**config.mk**
```make
export PLATFORM = asap7
export DESIGN_NAME = ll_nxt_ptr_arb_flat
export DESIGN_NICKNAME = d
export VERILOG_FILES = /design/src/rtl/ll_nxt_ptr_arb_if.sv /design/src/rtl/ll_nxt_ptr_arb.sv /design/src/flat_wrapper.sv
export SDC_FILE = /design/constraint.sdc
export NUM_CORES = 1
export LEC_CHECK = 0
export BUFFER_PORTS_ARGS = -buffer_cell BUFx4_ASAP7_75t_R
export CORE_MARGIN = 1.5
export CORE_UTILIZATION = 52
export CORNER = WC
export CTS_CLUSTER_SIZE = 28
export DETAILED_ROUTE_END_ITERATION = 7
export HOLD_SLACK_MARGIN = 8.0
export PLACE_DENSITY = 0.81
export SYNTH_ARGS = -nofsm -noshare
export SYNTH_HDL_FRONTEND = slang
export SYNTH_SLANG_ARGS = --single-unit
```
**constraint.sdc**
```tcl
# times in ps, capacitances in fF
create_clock -name clk -period 460 [get_ports clk]
set_clock_uncertainty 15 [all_clocks]
set_input_delay 92 -clock clk [delete_from_list [all_inputs] [get_ports clk]]
set_output_delay 92 -clock clk [all_outputs]
set_load 2 [all_outputs]
```
**src/rtl/ll_nxt_ptr_arb_if.sv**
```systemverilog
// Bundle of the read/write requester, nxt_ptr_logic and response signals around ll_nxt_ptr_arb.
// master: the arbiter's view. slave: the environment's view (requesters + nxt_ptr_logic).
interface ll_nxt_ptr_arb_if #(
  parameter int unsigned PTR_WD = 8
);
  logic              rd_req_vld;
  logic              rd_req_pop;
  logic [PTR_WD-1:0] rd_node_at_pos;
  logic              wr_req_vld;
  logic [PTR_WD-1:0] wr_node_at_pos;
  logic              req_vld_to_nxt_ptr;
  logic [1:0]        req_op_to_nxt_ptr;
  logic [PTR_WD-1:0] node_at_pos_to_nxt_ptr;
  logic              nxt_ptr_vld;
  logic [PTR_WD-1:0] nxt_ptr_data;
  logic              rd_gnt;
  logic              wr_gnt;
  logic              rd_rsp_vld;
  logic              wr_rsp_vld;
  logic [PTR_WD-1:0] rsp_ptr;
  logic              rsp_err;
  logic              arb_timeout_err;
  logic              arb_busy;

  modport master (
    input  rd_req_vld, rd_req_pop, rd_node_at_pos, wr_req_vld, wr_node_at_pos,
    input  nxt_ptr_vld, nxt_ptr_data,
    output req_vld_to_nxt_ptr, req_op_to_nxt_ptr, node_at_pos_to_nxt_ptr,
    output rd_gnt, wr_gnt, rd_rsp_vld, wr_rsp_vld, rsp_ptr, rsp_err,
    output arb_timeout_err, arb_busy
  );

  modport slave (
    output rd_req_vld, rd_req_pop, rd_node_at_pos, wr_req_vld, wr_node_at_pos,
    output nxt_ptr_vld, nxt_ptr_data,
    input  req_vld_to_nxt_ptr, req_op_to_nxt_ptr, node_at_pos_to_nxt_ptr,
    input  rd_gnt, wr_gnt, rd_rsp_vld, wr_rsp_vld, rsp_ptr, rsp_err,
    input  arb_timeout_err, arb_busy
  );
endinterface

```
**src/rtl/ll_nxt_ptr_arb.sv**
```systemverilog
// Arbiter in front of nxt_ptr_logic: grants one of the read/write linked-list controllers,
// issues a single operation, waits (with timeout) for the pointer and returns it to the owner.
// Optional macro LL_NXT_PTR_ARB_RR_EN: round-robin on ties instead of fixed read priority.
module ll_nxt_ptr_arb #(
  parameter int unsigned PTR_WD      = 8,
  parameter int unsigned TIMEOUT_CYC = 64,
  parameter int unsigned TO_CNT_WD   = 7
) (
  input logic              clk,
  input logic              reset_n,
  ll_nxt_ptr_arb_if.master bus
);

  typedef enum logic [1:0] {StIdle, StIssue, StWaitRsp, StResp} state_e;
  typedef enum logic {OwnRd = 1'b0, OwnWr = 1'b1} owner_e;

  localparam logic [TO_CNT_WD-1:0] ToLast = TO_CNT_WD'(TIMEOUT_CYC - 1);

  state_e             state_q;
  owner_e             owner_q;
  logic [TO_CNT_WD-1:0] to_cnt_q;
  logic               req_vld_q;
  logic [1:0]         op_q;
  logic [PTR_WD-1:0]  pos_q;
  logic               rd_gnt_q;
  logic               wr_gnt_q;
  logic               rd_rsp_vld_q;
  logic               wr_rsp_vld_q;
  logic [PTR_WD-1:0]  rsp_ptr_q;
  logic               rsp_err_q;
  logic               timeout_err_q;
  logic               busy_q;
  logic               pick_wr;

`ifdef LL_NXT_PTR_ARB_RR_EN
  // Set when the most recent grant went to the writer; reset to writer so read wins the first tie.
  logic last_wr_q;

  // Tie goes to whichever side was not granted last.
  always_comb begin
    pick_wr = bus.wr_req_vld & (~bus.rd_req_vld | ~last_wr_q);
  end

  // Remember the last granted side at each grant.
  always_ff @(posedge clk) begin
    if (!reset_n) begin
      last_wr_q <= 1'b1;
    end else if (state_q == StIdle && (bus.rd_req_vld || bus.wr_req_vld)) begin
      last_wr_q <= pick_wr;
    end
  end
`else
  // Fixed priority: the writer wins only when the reader is not requesting.
  always_comb begin
    pick_wr = bus.wr_req_vld & ~bus.rd_req_vld;
  end
`endif

  // Control FSM; every output is a register updated here.
  always_ff @(posedge clk) begin
    if (!reset_n) begin
      state_q       <= StIdle;
      owner_q       <= OwnRd;
      to_cnt_q      <= '0;
      req_vld_q     <= 1'b0;
      op_q          <= 2'b00;
      pos_q         <= '0;
      rd_gnt_q      <= 1'b0;
      wr_gnt_q      <= 1'b0;
      rd_rsp_vld_q  <= 1'b0;
      wr_rsp_vld_q  <= 1'b0;
      rsp_ptr_q     <= '0;
      rsp_err_q     <= 1'b0;
      timeout_err_q <= 1'b0;
      busy_q        <= 1'b0;
    end else begin
      // Strobes are single-cycle unless re-asserted below.
      req_vld_q    <= 1'b0;
      rd_gnt_q     <= 1'b0;
      wr_gnt_q     <= 1'b0;
      rd_rsp_vld_q <= 1'b0;
      wr_rsp_vld_q <= 1'b0;
      unique case (state_q)
        StIdle: begin
          if (bus.rd_req_vld || bus.wr_req_vld) begin
            state_q   <= StIssue;
            busy_q    <= 1'b1;
            req_vld_q <= 1'b1;
            owner_q   <= pick_wr ? OwnWr : OwnRd;
            rd_gnt_q  <= ~pick_wr;
            wr_gnt_q  <= pick_wr;
            op_q      <= pick_wr ? 2'b10 : {1'b0, bus.rd_req_pop};
            pos_q     <= pick_wr ? bus.wr_node_at_pos : bus.rd_node_at_pos;
          end
        end
        StIssue: begin
          to_cnt_q <= '0;
          if (bus.nxt_ptr_vld) begin
            state_q      <= StResp;
            rsp_ptr_q    <= bus.nxt_ptr_data;
            rsp_err_q    <= 1'b0;
            rd_rsp_vld_q <= (owner_q == OwnRd);
            wr_rsp_vld_q <= (owner_q == OwnWr);
          end else begin
            state_q <= StWaitRsp;
          end
        end
        StWaitRsp: begin
          // A response arriving on the timeout cycle still counts as a good response.
          if (bus.nxt_ptr_vld) begin
            state_q      <= StResp;
            rsp_ptr_q    <= bus.nxt_ptr_data;
            rsp_err_q    <= 1'b0;
            rd_rsp_vld_q <= (owner_q == OwnRd);
            wr_rsp_vld_q <= (owner_q == OwnWr);
          end else if (to_cnt_q == ToLast) begin
            state_q       <= StResp;
            rsp_ptr_q     <= '0;
            rsp_err_q     <= 1'b1;
            timeout_err_q <= 1'b1;
            rd_rsp_vld_q  <= (owner_q == OwnRd);
            wr_rsp_vld_q  <= (owner_q == OwnWr);
          end else begin
            to_cnt_q <= to_cnt_q + TO_CNT_WD'(1);
          end
        end
        StResp: begin
          state_q  <= StIdle;
          busy_q   <= 1'b0;
          to_cnt_q <= '0;
        end
        default: begin
          state_q <= StIdle;
          busy_q  <= 1'b0;
        end
      endcase
    end
  end

  assign bus.req_vld_to_nxt_ptr     = req_vld_q;
  assign bus.req_op_to_nxt_ptr      = op_q;
  assign bus.node_at_pos_to_nxt_ptr = pos_q;
  assign bus.rd_gnt                 = rd_gnt_q;
  assign bus.wr_gnt                 = wr_gnt_q;
  assign bus.rd_rsp_vld             = rd_rsp_vld_q;
  assign bus.wr_rsp_vld             = wr_rsp_vld_q;
  assign bus.rsp_ptr                = rsp_ptr_q;
  assign bus.rsp_err                = rsp_err_q;
  assign bus.arb_timeout_err        = timeout_err_q;
  assign bus.arb_busy               = busy_q;

endmodule
```
**src/flat_wrapper.sv**
```systemverilog
// flat-port wrapper written by rule: the top's interface ports become plain ports
module ll_nxt_ptr_arb_flat 
#(
  parameter int unsigned PTR_WD      = 8,
  parameter int unsigned TIMEOUT_CYC = 64,
  parameter int unsigned TO_CNT_WD   = 7
)
  (clk, reset_n, bus_rd_req_vld, bus_rd_req_pop, bus_rd_node_at_pos, bus_wr_req_vld, bus_wr_node_at_pos, bus_nxt_ptr_vld, bus_nxt_ptr_data, bus_req_vld_to_nxt_ptr, bus_req_op_to_nxt_ptr, bus_node_at_pos_to_nxt_ptr, bus_rd_gnt, bus_wr_gnt, bus_rd_rsp_vld, bus_wr_rsp_vld, bus_rsp_ptr, bus_rsp_err, bus_arb_timeout_err, bus_arb_busy);
  ll_nxt_ptr_arb_if #(.PTR_WD(PTR_WD)) bus_i ();
  input logic clk;
  input logic reset_n;
  input wire logic [$bits(bus_i.rd_req_vld)-1:0] bus_rd_req_vld;
  input wire logic [$bits(bus_i.rd_req_pop)-1:0] bus_rd_req_pop;
  input wire logic [$bits(bus_i.rd_node_at_pos)-1:0] bus_rd_node_at_pos;
  input wire logic [$bits(bus_i.wr_req_vld)-1:0] bus_wr_req_vld;
  input wire logic [$bits(bus_i.wr_node_at_pos)-1:0] bus_wr_node_at_pos;
  input wire logic [$bits(bus_i.nxt_ptr_vld)-1:0] bus_nxt_ptr_vld;
  input wire logic [$bits(bus_i.nxt_ptr_data)-1:0] bus_nxt_ptr_data;
  output wire logic [$bits(bus_i.req_vld_to_nxt_ptr)-1:0] bus_req_vld_to_nxt_ptr;
  output wire logic [$bits(bus_i.req_op_to_nxt_ptr)-1:0] bus_req_op_to_nxt_ptr;
  output wire logic [$bits(bus_i.node_at_pos_to_nxt_ptr)-1:0] bus_node_at_pos_to_nxt_ptr;
  output wire logic [$bits(bus_i.rd_gnt)-1:0] bus_rd_gnt;
  output wire logic [$bits(bus_i.wr_gnt)-1:0] bus_wr_gnt;
  output wire logic [$bits(bus_i.rd_rsp_vld)-1:0] bus_rd_rsp_vld;
  output wire logic [$bits(bus_i.wr_rsp_vld)-1:0] bus_wr_rsp_vld;
  output wire logic [$bits(bus_i.rsp_ptr)-1:0] bus_rsp_ptr;
  output wire logic [$bits(bus_i.rsp_err)-1:0] bus_rsp_err;
  output wire logic [$bits(bus_i.arb_timeout_err)-1:0] bus_arb_timeout_err;
  output wire logic [$bits(bus_i.arb_busy)-1:0] bus_arb_busy;
  assign bus_i.rd_req_vld = bus_rd_req_vld;
  assign bus_i.rd_req_pop = bus_rd_req_pop;
  assign bus_i.rd_node_at_pos = bus_rd_node_at_pos;
  assign bus_i.wr_req_vld = bus_wr_req_vld;
  assign bus_i.wr_node_at_pos = bus_wr_node_at_pos;
  assign bus_i.nxt_ptr_vld = bus_nxt_ptr_vld;
  assign bus_i.nxt_ptr_data = bus_nxt_ptr_data;
  assign bus_req_vld_to_nxt_ptr = bus_i.req_vld_to_nxt_ptr;
  assign bus_req_op_to_nxt_ptr = bus_i.req_op_to_nxt_ptr;
  assign bus_node_at_pos_to_nxt_ptr = bus_i.node_at_pos_to_nxt_ptr;
  assign bus_rd_gnt = bus_i.rd_gnt;
  assign bus_wr_gnt = bus_i.wr_gnt;
  assign bus_rd_rsp_vld = bus_i.rd_rsp_vld;
  assign bus_wr_rsp_vld = bus_i.wr_rsp_vld;
  assign bus_rsp_ptr = bus_i.rsp_ptr;
  assign bus_rsp_err = bus_i.rsp_err;
  assign bus_arb_timeout_err = bus_i.arb_timeout_err;
  assign bus_arb_busy = bus_i.arb_busy;
  ll_nxt_ptr_arb #(.PTR_WD(PTR_WD), .TIMEOUT_CYC(TIMEOUT_CYC), .TO_CNT_WD(TO_CNT_WD)) u_core (.clk(clk), .reset_n(reset_n), .bus(bus_i));
endmodule
```
==> flow_summary_export.csv, run 1 <==
group,metric,value,unit
outcome,outcome,"complete, no violations",
grt,grt_remaining_overflow,0,
synthesis,yosysTopAreaCell,"DFFHQNx1",
setup_path,worstPathMaxFanout,8,
cells_and_area,design_area,30.1,um2
cells_and_area,drive_gt1_share,40.5,%
sta,hold_ws,27.0,ps
synthesis,synth_cell_types,26,
power_and_ir_drop,power_frac_comb,28.1,%
power_and_ir_drop,p_seq_share,44.8,%
synthesis,ys_warn_count,1,
synthesis,avgSynthCellArea,0.125,um2
grt,grt_pass1_wl,743,um
setup_path,crit_required,502,ps
synthesis,synthTopCellsByArea,"DFFHQNx1 42%, AO21x1 7.3%, INVx1 6.4%, AND3x1 6.2%, BUFx2 4.5%",
die,die_h,9.80,um
grt,grt_use_total,5.99,%
synthesis,synth_flop_cell,"DFFHQNx1",
setup_path,cp-start-kind,"flop",
drt,top_layer_used,"M5",
place,dp.final_hpwl,369,um
sta,rsz0062_at_grt,"no",
synthesis,synth_cells,193,
sta,finalHoldViolCount,0,
cts,insertion_delay,79,ps
cells_and_area,diodes,0,
power_and_ir_drop,powerDensity,6440,mW/mm2
drt,dr.pass1.iters,3,
drt,wl_m2,195,um
cts,cts_root_buf,"BUFx2",
cts,htree_num_levels,2,
die,ios,56,
drt,drt_iter0_drc,26,
power_and_ir_drop,ir_drop,2.03,mV
drt,vias,1734,
cells_and_area,syn2layout_area_growth,25.0,%
cells_and_area,postLayoutCoreUtil,68.8,%
cts,clock_path_buffers,2,
drt,routed_wl,474,um
setup_path,slowest_delay,115,ps
sta,max_slew_margin,50.3,%
drt,wl_m4,36,um
sta,tightest_slew,159,ps
sta,fin_crit_sh,84.6,%
die,start_util,55.0,%
power_and_ir_drop,power_switching,53.9,uW
setup_path,cp_data_arrival_time,431,ps
die,coreArea,43.7,um2
cts,postCtsHoldBufs,0,
sta,setup_slack,71.0,ps
place,portBuffers,55,
sta,max_freq,2570,MHz
die,rows,24,
worst_hold_path,hp-class,"input pin to flop",
cts,cts.sinks,35,
cts,postCtsSetupBuffers,0,
setup_path,crit_chain,"OR4x2 > OA31x2 > NAND3x1 > AND3x1",
drt,viasPerCell,6.19,
power_and_ir_drop,p_leak,0.390,uW
power_and_ir_drop,power.share.switching,27.8,%
synthesis,ys_top_cells_by_count,"35 x DFFHQNx1, 35 x INVx1, 20 x AO21x1",
cells_and_area,final_nets,261,
drt,dr_wl_m3,213,um
cts,cts_made_buffers,5,
cts,clk_pin_slew_worst_paths,56,ps
power_and_ir_drop,p_int,139,uW
synthesis,async_reset_ff_share,0,%
setup_path,critical-path-top-delay-family,"simple AND/OR/NAND/NOR gates",
synthesis,seq_area_frac_synth,42.4,%
die,dieArea,96.1,um2
drt,ant_nets,0,
drt,drcViolationCount,0,
power_and_ir_drop,clkPwrFrac,27.1,%
synthesis,ys_ff_latch,35,
run,drv_cap,0,
cts,cts_tree,"done",
setup_path,critical_path_class,"flop to flop",
setup_path,path_buf_inv,0,
place,pre_cts_ws,64.5,ps
synthesis,synth_area,24.1,um2
place,place_congestion,0.494,
sta,finalSetupViolations,0,
sta,finalMaxSlewViolations,0,
die,die_w,9.80,um
setup_path,end_kind,"flop",
grt,grt_pass1_vias,1565,
drt,wire_per_inst,1.69,um
grt,grt_max_degree,28,
synthesis,synth_top_cell_area_share,42.4,%
sta,fin_tns_setup,0,ps
sta,finalCriticalPeriod,389,ps
synthesis,synth_nets,223,
cts,cts_resized,0,
place,dpl_cell_area,29.1,um2
setup_path,crit_slowest_cell,"DFFHQNx1",
## cells in the final DEF, fill, tap and decap left out, drive strengths merged, types with 3 or more instances in the layout
master and instances:
NAND2 6, DFFHQN 35, BUF 62, OA21 9, INV 37, AO32 9
AND2 6, AND3 17, NOR2 3, AO21 20, OAI21 3, OA211 8
## metrics by stage
| stage | total power (uW) | cells |
|---|---|---|
| final | 194 | 280 |
| after global routing | 199 | 280 |
| after CTS | 194 | 280 |
| after detailed placement | 144 | 272 |
| after global placement | 144 | 272 |
| after floorplan | 131 | 193 |
## worst paths after layout
path	startpoint	end	slack, ps	cells past startpoint
setup reg to reg	u_core.to_cnt_q[0]	u_core.to_cnt_q[4]	71	4
setup / recovery	u_core.to_cnt_q[0]	u_core.to_cnt_q[4]	71	4
hold / removal	bus_rd_req_vld	u_core.bus.req_op_to_nxt_ptr[1]	27	2
hold reg to reg	u_core.to_cnt_q[5]	u_core.to_cnt_q[5]	65	1
## per-layer routing
metal / vias to the layer above / GRT usage, %
M1: 711 / -
M2: 882 / 13.5
M3: 103 / 10.7
M4: 38 / 2.25
M5: 0 / 2.89
M6: 0 / 0
M7: - / 0
## final cells by class
class                   instances  area (um2)
clock inverters                 2       0.146
multi-input cells              98        10.3
inverters                      35        1.53
flip-flops and latches         35        10.2
fillers                       246        13.7
repair buffers                 56        5.69
well taps                      48        1.40
clock buffers                   6       0.802
## flip-flops by register name, summed over array words and instances (netlist names)
name	cells
u_core.bus.req_vld_to_nxt_ptr	1
u_core.bus.rd_rsp_vld	1
u_core.bus.node_at_pos_to_nxt_ptr	8
u_core.bus.rd_gnt	1
u_core.bus.arb_busy	1
u_core.bus.req_op_to_nxt_ptr	2
u_core.bus.rsp_err	1
u_core.bus.arb_timeout_err	1
u_core.bus.wr_gnt	1
u_core.bus.rsp_ptr	8
u_core.to_cnt_q	7
u_core.state_q	2
u_core.bus.wr_rsp_vld	1
## power groups by stage
stage | Combinational [uW] | Sequential (uW) | Clock (uW)
2_1_floorplan | 43.8 | 87.6 | 0
3_3_place_gp | 54.1 | 89.9 | 0
3_5_place_dp | 54.6 | 89.9 | 0
4_1_cts | 54.8 | 86.8 | 52.7
5_1_grt | 56.9 | 87.2 | 55.2
6_report | 54.3 | 86.7 | 52.5
## kinds of logic after synthesis
| kind of cell | Yosys count | share of synthesized area [%] |
|---|---|---|
| AO/OA/AOI/OAI | 56 | 26.0 |
| XOR/XNOR | 1 | 0.666 |
| buffers and inverters | 60 | 14.8 |
| flip-flops | 35 | 42.4 |
| AND/OR/NAND/NOR | 41 | 16.2 |
Note: power is estimated with default switching activity, not from simulation.
==> inputs of run 2 (changes only) <==
--- a/config.mk
+++ b/config.mk
@@ -5,14 +5,15 @@
 export SDC_FILE = /design/constraint.sdc
 export NUM_CORES = 1
 export LEC_CHECK = 0
+export ABC_AREA = 1
 export BUFFER_PORTS_ARGS = -buffer_cell BUFx4_ASAP7_75t_R
 export CORE_MARGIN = 1.5
-export CORE_UTILIZATION = 52
+export CORE_UTILIZATION = 48
 export CORNER = WC
 export CTS_CLUSTER_SIZE = 28
 export DETAILED_ROUTE_END_ITERATION = 7
 export HOLD_SLACK_MARGIN = 8.0
-export PLACE_DENSITY = 0.81
+export PLACE_DENSITY = 0.77
 export SYNTH_ARGS = -nofsm -noshare
 export SYNTH_HDL_FRONTEND = slang
 export SYNTH_SLANG_ARGS = --single-unit
==> constraint.sdc (replaced) <==
# times in ps, capacitances in fF
create_clock -name clk -period 325 [get_ports clk]
set_clock_uncertainty 15 [all_clocks]
set_input_delay 65 -clock clk [delete_from_list [all_inputs] [get_ports clk]]
set_output_delay 65 -clock clk [all_outputs]
set_load 2 [all_outputs]
==> run 2 against run 1 <==
Effect of this change:
- the run now ends with negative setup slack unresolved
- clock-buffer cell count is 2 higher
- core utilization is 1.2 points higher
- die area grew 14%
==> flow_summary_export.csv, run 2 <==
group,metric,value,unit
synthesis,ys_warn_count,1,
cells_and_area,drive_gt1_share,50.2,%
cts,clock_path_buffers,2,
drt,wire_per_inst,1.47,um
drt,wl_m2,214,um
cells_and_area,design_area,38.0,um2
sta,finalCriticalPeriod,349,ps
place,portBuffers,55,
setup_path,slowest_delay,101,ps
die,coreArea,54.3,um2
cells_and_area,multiInputGateArea,14.4,um2
sta,rsz0062_at_grt,"yes",
cts,cts_root_buf,"BUFx2",
place,place_inst,355,
drt,vias,2064,
synthesis,ys_ff_latch,35,
synthesis,synth_most_common_cell,"INVx1",
cells_and_area,diodes,0,
cells_and_area,syn2layout_area_growth,41.3,%
die,dieArea,110,um2
synthesis,synth_comb_area_leader,"simple AND/OR/NAND/NOR gates",
cts,cts_made_buffers,5,
drt,drt_iter0_drc,19,
die,start_util,49.5,%
die,rows,27,
cells_and_area,register_area,10.2,um2
synthesis,seq_area_frac_synth,37.9,%
power_and_ir_drop,powerDensity,6830,mW/mm2
sta,finalSetupViolations,25,
sta,max_slew_margin,65.2,%
cts,postCtsHoldBufs,0,
place,place_congestion,0.493,
setup_path,crit_required,364,ps
power_and_ir_drop,p_seq_share,44.1,%
cts,insertion_delay,77,ps
sta,finalMaxSlewViolations,0,
power_and_ir_drop,p_leak,0.520,uW
drt,viasPerCell,5.59,
sta,fin_tns_setup,-344,ps
power_and_ir_drop,power.share.switching,29.1,%
setup_path,cp_data_arrival_time,388,ps
synthesis,synth_cells,217,
power_and_ir_drop,ir_drop,2.10,mV
grt,grt_use_total,6.26,%
drt,ant_nets,0,
power_and_ir_drop,power_frac_comb,33.2,%
setup_path,critical_path_class,"flop to flop",
outcome,failed_checks,"negative setup slack",
synthesis,synthTopCellsByArea,"DFFHQNx1 38%, AOI21x1 9.1%, OA21x2 8.0%, NAND3x1 7.2%, INVx1 6.7%",
sta,setup_slack,-24.2,ps
place,dpl_cell_area,36.6,um2
die,ios,56,
setup_path,end_kind,"flop",
synthesis,synth_top_cell_area_share,37.9,%
synthesis,avgSynthCellArea,0.124,um2
synthesis,synth_area,26.9,um2
synthesis,synth-compound-area-share,22.7,%
sta,fin_crit_sh,107,%
die,die_w,10.5,um
cells_and_area,fillCellCount,298,
setup_path,crit_chain,"BUFx3 > NOR2x2 > AO21x2 > BUFx6f > AND4x2",
drt,routed_wl,542,um
synthesis,synth_cell_types,24,
cts,htree_num_levels,2,
cells_and_area,layout_common_cells,"55 x BUFx4, 38 x INVx1, 35 x BUFx2, 35 x DFFHQNx1",
grt,grt_pass1_vias,2050,
power_and_ir_drop,power_switching,75.5,uW
setup_path,cp-start-kind,"flop",
sta,max_freq,2860,MHz
synthesis,synth_flop_cell,"DFFHQNx1",
cts,cts.sinks,35,
synthesis,yosys.area_share.simple,28.9,%
die,die_h,10.5,um
synthesis,async_reset_ff_share,0,%
run,drv_cap,0,
setup_path,crit_slowest_cell,"DFFHQNx1",
synthesis,synthAdderAreaFrac,0,%
cells_and_area,layout_commonest_cell,"BUFx4",
drt,drcViolationCount,0,
drt,wl_m4,41,um
synthesis,synth_nets,247,
sta,finalHoldViolCount,0,
synthesis,yosysTopAreaCell,"DFFHQNx1",
sta,tightest_slew,111,ps
grt,grt_max_degree,18,
power_and_ir_drop,p_int,183,uW
grt,grt_remaining_overflow,0,
drt,top_layer_used,"M5",
drt,dr_wl_m3,259,um
grt,grt_pass1_wl,890,um
power_and_ir_drop,power.total,260,uW
synthesis,yosys.area_share.xor_xnor,0.596,%
synthesis,ys_top_cells_by_count,"41 x INVx1, 35 x DFFHQNx1, 21 x AOI21x1, 21 x OA21x2, 20 x NAND2x1",
setup_path,worstPathMaxFanout,5,
drt,dr.pass1.iters,2,
outcome,outcome,"complete, but fails checks",
power_and_ir_drop,clkPwrFrac,22.7,%
cells_and_area,postLayoutCoreUtil,70.0,%
cts,cts_tree,"done",
cts,clk_pin_slew_worst_paths,51,ps
cells_and_area,final_nets,344,
worst_hold_path,hp-class,"input pin to flop",
place,dp.final_hpwl,444,um
cells_and_area,stdcell_count,369,
==> run 2: kinds of logic (layout without fill, tap and decap cells) <==
kind of cell / count (synthesis) / count (layout)
compound gates: 58 / 58
buf+inv: 52 / 149
simple gates: 71 / 72
flops: 35 / 35
xor+xnor: 1 / 1
==> run 2: area by class of cell <==
cell class | instances | area share (%)
multi-input cells | 131 | 37.8
flip-flops and latches | 35 | 26.9
clock buffers | 8 | 1.88
well taps | 54 | 4.14
repair buffers | 96 | 23.7
inverters | 45 | 5.56
==> run 2: worst max-delay path, delay by kind of cell (launching register included) <==
kind	cells	cell delay, ps
DFF	1	101
and+or+nand+nor	2	76
buffers and inverters	2	81
AOI/OAI and AO/OA	1	51
==> run 2: per-stage QoR <==
step / worst slack [ps] / hold WS, ps
2_1_floorplan: -55.6 / 60.4
3_3_place_gp: -19.1 / 62.4
3_5_place_dp: -20.8 / 62.8
4_1_cts: -29.8 / 17.0
5_1_grt: -31.7 / 11.6
6_report: -24.2 / 18.2
==> run 2: worst paths after layout <==
path,start,to,slack [ps],cells after the start
worst max-delay path,u_core.state_q[1],u_core.bus.rd_rsp_vld,-24,5
worst min-delay path,bus_nxt_ptr_data[6],u_core.bus.rsp_ptr[6],18,3
worst max register to register,u_core.state_q[1],u_core.bus.rd_rsp_vld,-24,5
worst min register to register,u_core.bus.arb_timeout_err,u_core.bus.arb_timeout_err,62,1
==> run 2: timing repair <==
action / 4_1_cts / 5_1_grt
gates resized for setup: 5 / 3
setup buffers: 2 / 2
pin swaps: 15 / 6
cloned: 1 / 1
setup endpoints to repair: 31 / 34
==> run 2: power by group through the flow <==
stage / clock, uW / sequential [uW] / combinational (uW)
after floorplan: 0 / 119 / 52.2
after global placement: 0 / 119 / 82.8
after detailed placement: 0 / 119 / 83.4
after CTS: 59.5 / 115 / 85.1
after global routing: 63.3 / 115 / 90.6
final: 58.8 / 115 / 86.2
==> run 2: layer usage <==
layer,up-vias,track usage (%)
M6,0,0
M1,878,-
M4,32,2.52
M7,-,0
M2,1062,12.7
M5,0,2.49
M3,92,12.8
==> inputs of run 3 (changes only) <==
==> constraint.sdc (replaced) <==
# times in ps, capacitances in fF
create_clock -name clk -period 325 [get_ports clk]
set_clock_uncertainty 15 [all_clocks]
set_input_delay 65 -clock clk [delete_from_list [all_inputs] [get_ports clk]]
set_output_delay 65 -clock clk [all_outputs]
set_load 1 [all_outputs]
==> run 3 against run 2 <==
Effect of this change:
- the flow still finishes with violations (negative setup slack)
- via count about the same
- combinational power decreased by 3.0%
- die area stayed put
- worst setup slack worse by 1.6 ps
- final cell count rose by 0.27%
- first-iteration DRC count decreased by 26%
- sequential cell count unchanged
- sequential power is essentially flat
- critical path type unchanged
- critical endpoint unchanged
- highest routed layer unchanged
==> flow_summary_export.csv, run 3 (same netlist as run 2, synthesis figures left out) <==
group,metric,value,unit
drt,drcViolationCount,0,
die,ios,56,
drt,wl_m2,213,um
cells_and_area,diodes,0,
setup_path,cp_data_arrival_time,390,ps
drt,dr.pass1.iters,2,
place,dp.final_hpwl,444,um
die,die_h,10.5,um
run,drv_cap,0,
setup_path,crit_slowest_cell,"DFFHQNx1",
power_and_ir_drop,ir_drop,2.10,mV
grt,grt_use_total,6.25,%
place,dpl_cell_area,36.6,um2
cts,cts_root_buf,"BUFx2",
cts,insertion_delay,77,ps
cells_and_area,syn2layout_area_growth,41.6,%
drt,wl_m4,42,um
power_and_ir_drop,power.total,257,uW
die,die_w,10.5,um
setup_path,end_kind,"flop",
cells_and_area,design_area,38.1,um2
power_and_ir_drop,p_int,184,uW
drt,routed_wl,545,um
cts,cts_made_buffers,5,
setup_path,slowest_delay,101,ps
drt,dr_wl_m3,260,um
cells_and_area,layout_commonest_cell,"BUFx4",
sta,tightest_slew,112,ps
sta,finalHoldViolCount,0,
sta,setup_slack,-25.7,ps
cells_and_area,drive_gt1_share,50.3,%
setup_path,worstPathMaxFanout,5,
sta,fin_tns_setup,-347,ps
sta,rsz0062_at_grt,"yes",
drt,wire_per_inst,1.47,um
drt,vias,2066,
power_and_ir_drop,power_switching,72.7,uW
place,portBuffers,55,
sta,finalSetupViolations,24,
grt,grt_remaining_overflow,0,
grt,grt_pass1_vias,2039,
cells_and_area,layout_common_cells,"54 x BUFx4, 38 x INVx1, 36 x BUFx2",
cts,clock_path_buffers,2,
die,dieArea,110,um2
die,rows,27,
die,coreArea,54.3,um2
cells_and_area,final_nets,345,
setup_path,crit_required,364,ps
sta,finalMaxSlewViolations,0,
power_and_ir_drop,p_seq_share,44.6,%
place,pre_cts_ws,-20.8,ps
cts,cts_tree,"done",
power_and_ir_drop,power_frac_comb,32.5,%
power_and_ir_drop,p_leak,0.522,uW
power_and_ir_drop,power.share.switching,28.3,%
sta,max_slew_margin,65.0,%
place,place_congestion,0.493,
setup_path,crit_chain,"BUFx3 > NOR2x2 > AO21x2 > BUFx6f > AND4x2",
grt,grt_pass1_wl,887,um
outcome,failed_checks,"negative setup slack",
sta,max_freq,2850,MHz
cts,cts.sinks,35,
setup_path,cp-start-kind,"flop",
cts,clk_pin_slew_worst_paths,50,ps
power_and_ir_drop,powerDensity,6740,mW/mm2
drt,ant_nets,0,
drt,drt_iter0_drc,14,
cts,htree_num_levels,2,
drt,viasPerCell,5.58,
sta,finalCriticalPeriod,351,ps
sta,fin_crit_sh,108,%
die,start_util,49.5,%
outcome,outcome,"complete, but fails checks",
power_and_ir_drop,clkPwrFrac,22.8,%
worst_hold_path,hp-class,"input pin to flop",
grt,grt_max_degree,18,
setup_path,critical_path_class,"flop to flop",
## run 3: changes by cell type in the layout (fill, tap and decap cells not counted), sizes merged
cell	before	now
BUF	104	105
## run 3: repair_timing
item	4_1_cts	5_1_grt
pin swaps	15	5
cloned	1	1
resized for setup	5	4
hold buffers	0	0
setup buffers	1	4
setup endpoints to repair	30	34
## run 3: cell type report
type | count | area, um2
Clock buffer | 8 | 0.714
Timing Repair Buffer | 97 | 9.11
Tap cell | 54 | 1.57
Inverter | 45 | 2.11
Sequential cell | 35 | 10.2
Multi-Input combinational cell | 131 | 14.4
Fill cell | 294 | 16.2
## run 3: worst paths after layout
check / start / depth (start not counted) / slack [ps] / end
hold / removal: bus_nxt_ptr_data[6] / 3 / 19 / u_core.bus.rsp_ptr[6]
setup / recovery: u_core.state_q[1] / 5 / -26 / u_core.bus.rd_rsp_vld
hold reg to reg: u_core.bus.arb_timeout_err / 1 / 62 / u_core.bus.arb_timeout_err
setup reg to reg: u_core.state_q[1] / 5 / -26 / u_core.bus.rd_rsp_vld
## run 3: routing by layer
| layer | GRT usage [%] | share of wire (%) |
|---|---|---|
| M3 | 12.7 | 48 |
| M6 | 0 | 0 |
| M7 | 0 | 0 |
| M2 | 12.7 | 39 |
| M4 | 2.52 | 7.7 |
| M5 | 2.49 | 5.0 |
## run 3: critical path, delay by kind of cell, from the launching register on
| family | cells | cell delay, ps |
|---|---|---|
| buffers and inverters | 2 | 81 |
| DFF | 1 | 101 |
| and+or+nand+nor | 2 | 78 |
| AOI/OAI and AO/OA | 1 | 52 |
## run 3: power by group through the flow
stage / Clock [uW] / Sequential, uW / Combinational, uW
floorplan: 0 / 119 / 49.4
global placement: 0 / 119 / 80.0
detailed placement: 0 / 119 / 80.6
CTS: 59.5 / 115 / 82.1
global route: 63.3 / 115 / 87.9
finish: 58.6 / 115 / 83.6
## run 3: stage by stage
step / hold slack (ps) / std cells / util, %
global route: 11.6 / 370 / 70.1
detailed placement: 62.8 / 355 / 67.3
floorplan: 60.4 / 217 / -
CTS: 17.0 / 365 / 69.3
finish: 18.8 / 370 / 70.1
global placement: 62.4 / 355 / 67.3
